<file path="src/rtl/icdf_pkg.sv">
// Shared types, constants and segment/residual derivation for the ICDF sequencer.
// The derivation function returns the residual left-aligned at bit 30 so callers can slice any width.
package icdf_pkg;

   typedef enum logic [1:0] {
      IDLE  = 2'd0,
      RUN   = 2'd1,
      DRAIN = 2'd2,
      DONE  = 2'd3
   } seq_state_t;

   localparam int         SEG_W   = 7;
   localparam logic [3:0] SAT_OCT = 4'd15;

   typedef struct packed {
      logic [SEG_W-1:0] seg;
      logic [30:0]      x_full;
   } seg_x_t;

   // Normalising by lz puts the leading one at bit 30; the three bits below it pick the
   // sub-segment and everything further down is the residual. Small magnitudes share one octave.
   function automatic seg_x_t derive_seg_x(input logic [30:0] m,
                                           input logic [4:0]  lz,
                                           input logic        sat);
      seg_x_t      r;
      logic [30:0] norm;
      norm = m << lz;
      if (sat) begin
         r.seg    = {SAT_OCT, m[15:13]};
         r.x_full = {m[12:0], 18'd0};
      end else begin
         r.seg    = {lz[3:0], norm[29:27]};
         r.x_full = {norm[26:0], 4'd0};
      end
      return r;
   endfunction

endpackage

</file>
<file path="src/rtl/icdf_seg_lzc.sv">
// 31-bit leading-zero counter plus the saturated-octave flag (no set bit above bit 15).
module icdf_seg_lzc (
   input  logic [30:0] m,
   output logic [4:0]  lz,
   output logic        sat
);

   // Scanning upward lets the highest set bit overwrite any lower one.
   always_comb begin
      lz = 5'd31;
      for (int i = 0; i < 31; i++) begin
         if (m[i]) lz = 5'(30 - i);
      end
   end

   assign sat = (m[30:16] == 15'd0);

endmodule

</file>
<file path="src/rtl/icdf_seq_ctrl.sv">
// Burst sequencer for the ICDF Gaussian front end: S1 word register drives the coefficient ROM,
// output register aligns x/sign with its registered coefficients. Optional macro: ICDF_SEQ_STATS_EN.
module icdf_seq_ctrl
   import icdf_pkg::*;
#(
   parameter int LEN_W = 16,
   parameter int X_W   = 18
) (
   input  logic             clk,
   input  logic             rst,
   input  logic             start,
   input  logic [LEN_W-1:0] len,
   input  logic [31:0]      u_data,
   input  logic             u_valid,
   output logic             u_ready,
   output logic [SEG_W-1:0] segment,
   output logic             en_coef,
   output logic [X_W-1:0]   x_out,
   output logic             sign_out,
   output logic             out_valid,
   input  logic             out_ready,
   output logic             busy,
   output logic             done
`ifdef ICDF_SEQ_STATS_EN
   ,
   output logic [LEN_W-1:0] sat_cnt
`endif
);

   seq_state_t       state, state_next;
   logic [LEN_W-1:0] remaining;
   logic [31:0]      s1_data;
   logic             s1_valid;
   logic             advance;
   logic             accept;
   logic             load_out;
   logic [4:0]       lz;
   logic             sat;
   seg_x_t           sx;
   logic [X_W+30:0]  x_pad;
   logic [X_W-1:0]   x_next;

   icdf_seg_lzc u_lzc (
      .m   (s1_data[30:0]),
      .lz  (lz),
      .sat (sat)
   );

   assign sx       = derive_seg_x(s1_data[30:0], lz, sat);
   assign x_pad    = {sx.x_full, X_W'(0)};
   assign x_next   = x_pad[X_W+30 -: X_W];
   assign advance  = ~out_valid | out_ready;
   assign accept   = u_valid & u_ready;
   assign load_out = advance & s1_valid;

   // Segment is forced to zero while S1 is empty so the ROM address idles at a known value.
   assign segment  = s1_valid ? sx.seg : '0;
   assign en_coef  = s1_valid;

   always_ff @(posedge clk) begin
      if (rst) state <= IDLE;
      else     state <= state_next;
   end

   always_comb begin
      state_next = state;
      case (state)
         IDLE:    if (start) state_next = (len == '0) ? DONE : RUN;
         RUN:     if (accept && remaining == LEN_W'(1)) state_next = DRAIN;
         DRAIN:   if (!s1_valid && !out_valid) state_next = DONE;
         DONE:    state_next = IDLE;
         default: state_next = IDLE;
      endcase
   end

   always_comb begin
      busy    = (state != IDLE);
      done    = (state == DONE);
      u_ready = (state == RUN) && (remaining != '0) && (!s1_valid || advance);
   end

   always_ff @(posedge clk) begin
      if (rst)                        remaining <= '0;
      else if (state == IDLE && start) remaining <= len;
      else if (accept)                remaining <= remaining - LEN_W'(1);
   end

   // S1 holds its word through a stall so segment, and therefore the ROM output, stays put.
   always_ff @(posedge clk) begin
      if (rst) begin
         s1_data  <= '0;
         s1_valid <= 1'b0;
      end else if (accept) begin
         s1_data  <= u_data;
         s1_valid <= 1'b1;
      end else if (advance) begin
         s1_valid <= 1'b0;
      end
   end

   always_ff @(posedge clk) begin
      if (rst) begin
         x_out     <= '0;
         sign_out  <= 1'b0;
         out_valid <= 1'b0;
      end else if (load_out) begin
         x_out     <= x_next;
         sign_out  <= s1_data[31];
         out_valid <= 1'b1;
      end else if (out_ready) begin
         out_valid <= 1'b0;
      end
   end

`ifdef ICDF_SEQ_STATS_EN
   always_ff @(posedge clk) begin
      if (rst)                                  sat_cnt <= '0;
      else if (state == IDLE && start)           sat_cnt <= '0;
      else if (load_out && sat && sat_cnt != '1) sat_cnt <= sat_cnt + LEN_W'(1);
   end
`else
   // Without statistics there is no saturated-segment counter.
`endif

endmodule
</file>
<file path="config.mk">
export PLATFORM = ihp-sg13g2
export DESIGN_NAME = icdf_seq_ctrl
export DESIGN_NICKNAME = d
export VERILOG_FILES = /design/src/rtl/icdf_pkg.sv /design/src/rtl/icdf_seg_lzc.sv /design/src/rtl/icdf_seq_ctrl.sv
export SDC_FILE = /design/constraint.sdc
export NUM_CORES = 1
export LEC_CHECK = 0
export BUFFER_PORTS_ARGS = -buffer_cell sg13g2_buf_4
export CORE_AREA = 20 20 154 157
export DETAILED_ROUTE_END_ITERATION = 7
export DIE_AREA = 0 0 174 177
export PLACE_DENSITY = 0.75
export SYNTH_ARGS = -nofsm -noshare
export SYNTH_HDL_FRONTEND = slang
export SYNTH_SLANG_ARGS = --single-unit
</file>
<file path="constraint.sdc">
create_clock -name clk -period 1.7 [get_ports clk]
set_input_delay 0.17 -clock clk [delete_from_list [all_inputs] [get_ports clk]]
set_output_delay 0.17 -clock clk [all_outputs]
set_load 0.01 [all_outputs]
</file>
==> impl_metrics.py, run 1 <==
metrics = {
    "run_status": {
        "status": "finished, violations left",
        "violations": "fanout limit, setup timing",
    },
    "route": {
        "drc": 0,
        "first_pass_iters": 5,
        "drtIter0Drc": 401,
        "vias": 5903,
        "ant_nets": 0,
        "vias_per_cell": 5.92,
        "drt_wl_total_mm": 24.3,
        "wl_per_cell_um": 24.3,
    },
    "clocking": {
        "cts_sinks": 71,
        "clock_latency_ns": 0.34,
        "path_clk_slew_ns": 0.03,
        "cts-root-buf": "buf_4",
        "cts_made_buffers": 17,
        "clock_path_buffers": 2,
        "cts_tree": "done",
        "cts-htree-levels": 4,
    },
    "critical_path": {
        "reg2regPathDepth": 16,
        "start_kind": "flop",
        "arrival_ns": 2.05,
        "regToRegSetupSlack_ns": -0.32,
        "crit_fanout": 6,
        "end_kind": "output pin",
        "critical_path_class": "reg -> out",
        "rr_endpoint": "x_out[5]",
        "rr_startpoint": "s1_data[27]",
        "required_ns": 1.53,
    },
    "yosys": {
        "synth_area_per_cell_sq_um": 14.4,
        "synth_compound_area_share_pct": 17.6,
        "synth-simple-area-share_pct": 23.3,
        "synth_cells": 642,
        "seq_area_frac_synth_pct": 37.6,
        "syn-cell-area_sq_um": 9260,
        "synthFlopType": "dfrbpq_1",
        "ys_ff_latch": 71,
        "yosysWarnings": 1,
        "synth_cell_types": 36,
        "synthMuxAreaShare_pct": 11.6,
        "synthTopCellsByArea": "dfrbpq_1, mux2_1, a21oi_1, nand2_1, o21ai_1",
        "synth_top_cell_area_share_pct": 37.6,
        "synth_comb_area_leader": "simple AND/OR/NAND/NOR gates",
        "yosysTopAreaCell": "dfrbpq_1",
        "synthXorXnorAreaFrac_pct": 1.57,
    },
    "timing": {
        "skew_ns": 0.00569,
        "rsz0062_at_grt": "true",
        "relSlewSlack_pct": 86.4,
        "drv_slew": 0,
        "hold_viol": 0,
        "whs_ns": 0.0120,
        "drv_fanout": 1,
        "finalSetupViolations": 24,
        "fin_crit_sh_pct": 130,
        "max_freq_mhz": 451,
        "tns_ns": -6.29,
        "min_period_ns": 2.22,
        "worst_slew_pin_slew_ns": 0.342,
        "worst_slack_ns": -0.517,
    },
    "layout": {
        "fin_nets": 1043,
        "finalNonFillerCells": 997,
        "final_area_sq_um": 13400,
        "nFillCells": 764,
        "drive_gt1_share_pct": 19.6,
        "n_antenna_cell": 0,
        "area_growth_pct": 44.5,
    },
    "pwr": {
        "finalPower_mw": 6.65,
        "p_leak_nw": 378,
        "pwr_density_cell_nw_per_um2": 497,
        "ir_drop_mv": 10.9,
    },
    "run": {
        "maxCapViolations": 0,
    },
    "global_route": {
        "grt_max_degree": 17,
        "grt_usage_pct": 10.5,
        "grt.overflow.total": 0,
        "grt_pass1_wl_mm": 37.1,
        "grt_pass1_vias": 5701,
        "antenna_found_initial": 0,
    },
    "place": {
        "place_congestion": 0.575,
        "dpl_cell_area_sq_um": 11800,
        "dp_cells": 901,
        "io_buffers": 83,
        "dp_hpwl_mm": 18.5,
    },
    "hold_path": {
        "hp-start": "u_data[12]",
        "hold_depth": 3,
        "hold_path_class": "in -> reg",
        "whs_endpoint": "s1_data[12]",
    },
    "floorplanning": {
        "dieArea_sq_um": 30800,
        "initial_utilization_pct": 52.4,
        "rows": 35,
        "die_w_um": 174,
        "pin_count": 84,
        "die_h_um": 177,
        "tap_cells": 0,
        "core_sq_um": 17700,
    },
}
## worst max-delay path, cell delays in order (launching register included)
cell	delay, ns
dfrbpq_2	0.21
inv_2	0.04
a221oi_1	0.23
and3_1	0.17
a221oi_1	0.09
buf_1	0.11
buf_8	0.09
o21ai_1	0.18
mux2_1	0.19
a21oi_1	0.08
or2_1	0.12
a21oi_2	0.09
buf_4	0.12
## where the power goes
part	internal (mW)	switching, mW	total, mW
logic	1.63	1.31	2.94
registers	2.44	0.0665	2.51
clock network	0.726	0.480	1.21
total	4.79	1.86	6.65
## kinds of logic (layout without fill, tap and decap cells)
family,Yosys count,in the layout
flip-flops,71,71
multiplexers,58,58
other,1,71
AND/OR/NAND/NOR,252,252
AO/OA/AOI/OAI,164,164
XOR/XNOR,10,10
buffers and inverters,86,371
## worst max path at each step
stage           startpoint    endpoint  slack (ns)
3_5_place_dp    s1_data[1]    x_out[9]       -0.32
5_1_grt        s1_data[27]  segment[1]       -0.62
4_1_cts         s1_data[1]  segment[1]       -0.46
2_1_floorplan  s1_data[13]  segment[2]        0.01
6_report       s1_data[27]  segment[1]       -0.52
3_3_place_gp   s1_data[27]  segment[1]        -0.1
## placed cells by master, fill, tap and decap left out, drive strengths merged, types with 7 or more instances in the layout
cell	Yosys	layout
buf	65	317
nand2	90	90
a21oi	75	75
tiehi	1	71
dfrbpq	71	71
mux2	57	57
o21ai	55	55
nor2	43	43
inv	21	30
dlygate4sd3	0	24
nor3	20	20
nor4	20	20
a221oi	19	19
nand3	14	14
nor2b	14	14
nand2b	13	13
and2	13	13
a22oi	10	10
or2	9	9
xnor2	7	7
## stage by stage
step | worst slack [ns] | util [%]
3_5_place_dp | -0.324 | 66.7
3_3_place_gp | -0.0993 | 66.6
4_1_cts | -0.463 | 73.8
5_1_grt | -0.624 | 75.8
2_1_floorplan | 0.0120 | -
6_report | -0.517 | 75.8
## metal layers
| metal | share of wire (%) | GRT usage (%) | wire, um | vias to the layer above |
|---|---|---|---|---|
| Metal1 | - | - | - | 2940 |
| Metal2 | 50 | 27.1 | 12000 | 2663 |
| Metal3 | 43 | 15.8 | 10400 | 298 |
| Metal4 | 7.4 | 0.553 | 1790 | 2 |
| Metal5 | 0.033 | 0 | 8 | - |
## cells in the mapped netlist, types with 9 or more instances
cell type and number:
a21oi_1 75, mux2_1 56, nor2_1 42, nor4_1 20, nor2b_1 14, nand2b_1 13, nor3_1 19, or2_1 9
o21ai_1 55, buf_2 23, dfrbpq_1 71, buf_1 32, inv_1 21, and2_1 13, nand2_1 89, nand3_1 14
a221oi_1 19, a22oi_1 10
## final cells by class
cell class	instances	area, sq um	area share (%)
timing repair buffer	324	3640	27.2
clock buffer	17	392	2.93
tie	71	515	3.85
inverter	21	116	0.868
sequential	71	3490	26.1
multi-input combinational	484	5180	38.7
clock inverter	9	49.0	0.366
## flip-flops by register name, indices dropped and copies added (netlist names)
name       flops
en_coef        1
sign_out       1
remaining     16
s1_data       32
out_valid      1
state          2
x_out         18
## timing repair
action / in CTS / in global routing
hold endpoints to repair: 18 / 6
setup buffers: 27 / 27
setup endpoints to repair: 24 / 69
hold buffers: 18 / 6
resized for setup: 53 / 24
pin swaps: 25 / 15
No activity file was read; power rests on OpenSTA's default activity.
==> inputs of run 2 (changes only) <==
--- a/config.mk
+++ b/config.mk
@@ -6,10 +6,11 @@
 export NUM_CORES = 1
 export LEC_CHECK = 0
 export BUFFER_PORTS_ARGS = -buffer_cell sg13g2_buf_4
-export CORE_AREA = 20 20 154 157
+export CORE_AREA = 22 22 156 159
 export DETAILED_ROUTE_END_ITERATION = 7
-export DIE_AREA = 0 0 174 177
-export PLACE_DENSITY = 0.75
+export DIE_AREA = 0 0 178 181
+export PLACE_DENSITY = 0.77
+export SETUP_SLACK_MARGIN = 0.5
 export SYNTH_ARGS = -nofsm -noshare
 export SYNTH_HDL_FRONTEND = slang
 export SYNTH_SLANG_ARGS = --single-unit
==> run 2 against run 1 <==
Compared with the run above:
- the run still ends with fanout limit, setup timing unresolved
- first-iteration DRC count up 21%
- non-clock buffer count grew 10
- routed wire length is 15% higher
- cell area rose by 9.4%
- core utilization rose by 4.5 points
- clock-buffer cell count stayed put
- global-route usage down 0.084 points
- maximum frequency shrank 4.0%
- sequential share of layout area decreased by 2.1 points
==> impl_metrics.py, run 2 (synthesized netlist as in run 1, its figures left out) <==
metrics = {
    "global_route": {
        "grt.overflow.total": 0,
        "antenna_found_initial": 0,
        "grt_pass1_vias": 5949,
        "grt_pass1_wl_mm": 38.8,
        "grt_usage_pct": 10.4,
        "grt_max_degree": 17,
    },
    "pwr": {
        "clock_power_share_pct": 18.4,
        "p_seq_share_pct": 37.4,
        "p_int_mw": 4.77,
        "p_comb_share_pct": 44.2,
        "finalPower_mw": 6.74,
        "swShare_pct": 29.1,
        "power.switching_mw": 1.96,
        "p_leak_nw": 380,
        "pwr_density_cell_nw_per_um2": 461,
        "ir_drop_mv": 10.5,
    },
    "route": {
        "vias_per_cell": 6.32,
        "highest_layer": "Metal5",
        "drtIter0Drc": 486,
        "drc": 0,
        "ant_nets": 0,
        "routed-wl-metal4_mm": 2.88,
        "wl_metal2_mm": 13.7,
        "wl_metal3_mm": 11.2,
        "first_pass_iters": 5,
        "wl_per_cell_um": 27.6,
        "drt_wl_total_mm": 27.8,
        "vias": 6365,
    },
    "timing": {
        "worst_slack_ns": -0.609,
        "whs_ns": 0.0210,
        "relSlewSlack_pct": 85.4,
        "drv_slew": 0,
        "worst_slew_pin_slew_ns": 0.365,
        "max_freq_mhz": 433,
        "drv_fanout": 1,
        "fin_crit_sh_pct": 136,
        "hold_viol": 0,
        "finalSetupViolations": 24,
        "rsz0062_at_grt": "true",
        "min_period_ns": 2.31,
        "skew_ns": 0.00598,
    },
    "run_status": {
        "status": "finished, violations left",
        "violations": "fanout limit, setup timing",
    },
    "run": {
        "maxCapViolations": 0,
    },
    "critical_path": {
        "crit_family": "compound AO/OA/AOI/OAI gates",
        "start_kind": "flop",
        "end_kind": "output pin",
        "crit_slowest_cell": "a221oi_1",
        "critical_path_class": "reg -> out",
        "arrival_ns": 2.14,
        "required_ns": 1.53,
        "crit_top_cell": "a221oi_1",
        "path_cells": "or3_1, a221oi_1, o21ai_1, a221oi_1, buf_2, mux2_1, a221oi_1, a21oi_1, a221oi_1, nor3_2, buf_4",
        "crit_fanout": 4,
        "cp.buffers_inverters": 2,
        "max_stage_delay_ns": 0.22,
    },
    "place": {
        "dpl_cell_area_sq_um": 11800,
        "place_congestion": 0.552,
        "pre_cts_ws_ns": -0.218,
        "io_buffers": 83,
        "dp_hpwl_mm": 18.1,
    },
    "clocking": {
        "clock_path_buffers": 2,
        "cts-root-buf": "buf_4",
        "cts_tree": "done",
        "cts_made_buffers": 17,
        "clock_latency_ns": 0.34,
        "cts_sinks": 71,
        "cts-htree-levels": 4,
        "path_clk_slew_ns": 0.04,
    },
    "layout": {
        "final_area_sq_um": 14600,
        "fin_nets": 1053,
        "drive_gt1_share_pct": 31.6,
        "layout_common_cells": "buf_1, buf_4, tiehi",
        "regMostFlops": "s1_data",
        "largest_reg_flops": 32,
        "n_antenna_cell": 0,
        "final_common_cell": "buf_1",
        "largest_registers": "s1_data (32), x_out (18), remaining (16)",
        "area_growth_pct": 58.1,
        "nFillCells": 663,
    },
    "floorplanning": {
        "die_w_um": 178,
        "dieArea_sq_um": 32200,
        "core_sq_um": 18200,
        "rows": 36,
        "tap_cells": 0,
        "die_h_um": 181,
        "initial_utilization_pct": 50.8,
        "pin_count": 84,
    },
    "hold_path": {
        "hold_path_class": "in -> reg",
    },
}
-- run 2: layer usage --
layer,up-vias,GRT usage [%]
Metal5,-,0
Metal4,6,0.250
Metal3,458,15.6
Metal2,2937,27.0
Metal1,2964,-
-- run 2: stage by stage --
step / TNS [ns] / utilization [%] / instances
after detailed placement: -2.39 / 64.5 / 883
after global routing: -8.86 / 80.3 / 1007
after global placement: -1.59 / 64.4 / 881
after floorplan: 0 / - / 712
final: -6.70 / 80.3 / 1007
after CTS: -4.16 / 76.6 / 987
-- run 2: area by class of cell --
type	instances	area, sq um	area share, %
clock buffer	17	392	2.68
clock inverter	9	49.0	0.335
inverter	21	116	0.794
multi-input combinational	484	5610	38.3
sequential	71	3510	24.0
tie	71	515	3.52
timing repair buffer	334	4440	30.4
-- run 2: final timing paths --
| path | startpoint | to | slack (ns) | cells after the start |
|---|---|---|---|---|
| max reg2reg | s1_data[13] | x_out[15] | -0.57 | 18 |
| min | len[15] | remaining[15] | 0.02 | 3 |
| min reg2reg | x_out[15] | x_out[15] | 0.29 | 2 |
| max | s1_data[13] | segment[2] | -0.61 | 11 |
-- run 2: worst reg2reg max path, delay by kind of cell (launching register included) --
kind | cells | stage delay (ns)
buffers and inverters | 9 | 0.70
AND/OR/NAND/NOR | 2 | 0.25
multiplexers | 2 | 0.31
AO/OA/AOI/OAI | 5 | 0.68
flip-flops | 1 | 0.19
-- run 2: power groups by stage --
stage / sequential [mW] / clock, mW / combinational, mW
final: 2.52 / 1.24 / 2.98
after global routing: 2.53 / 1.32 / 3.13
after CTS: 2.51 / 1.23 / 2.67
after detailed placement: 2.53 / 0 / 2.25
after global placement: 2.52 / 0 / 2.20
after floorplan: 2.51 / 0 / 1.78
-- run 2: timing repair --
action,CTS,global route
pin swaps,56,33
gates resized for setup,138,71
endpoints found under the setup margin,77,77
hold buffers,32,1
endpoints found under the hold margin,33,1
setup buffers,46,19
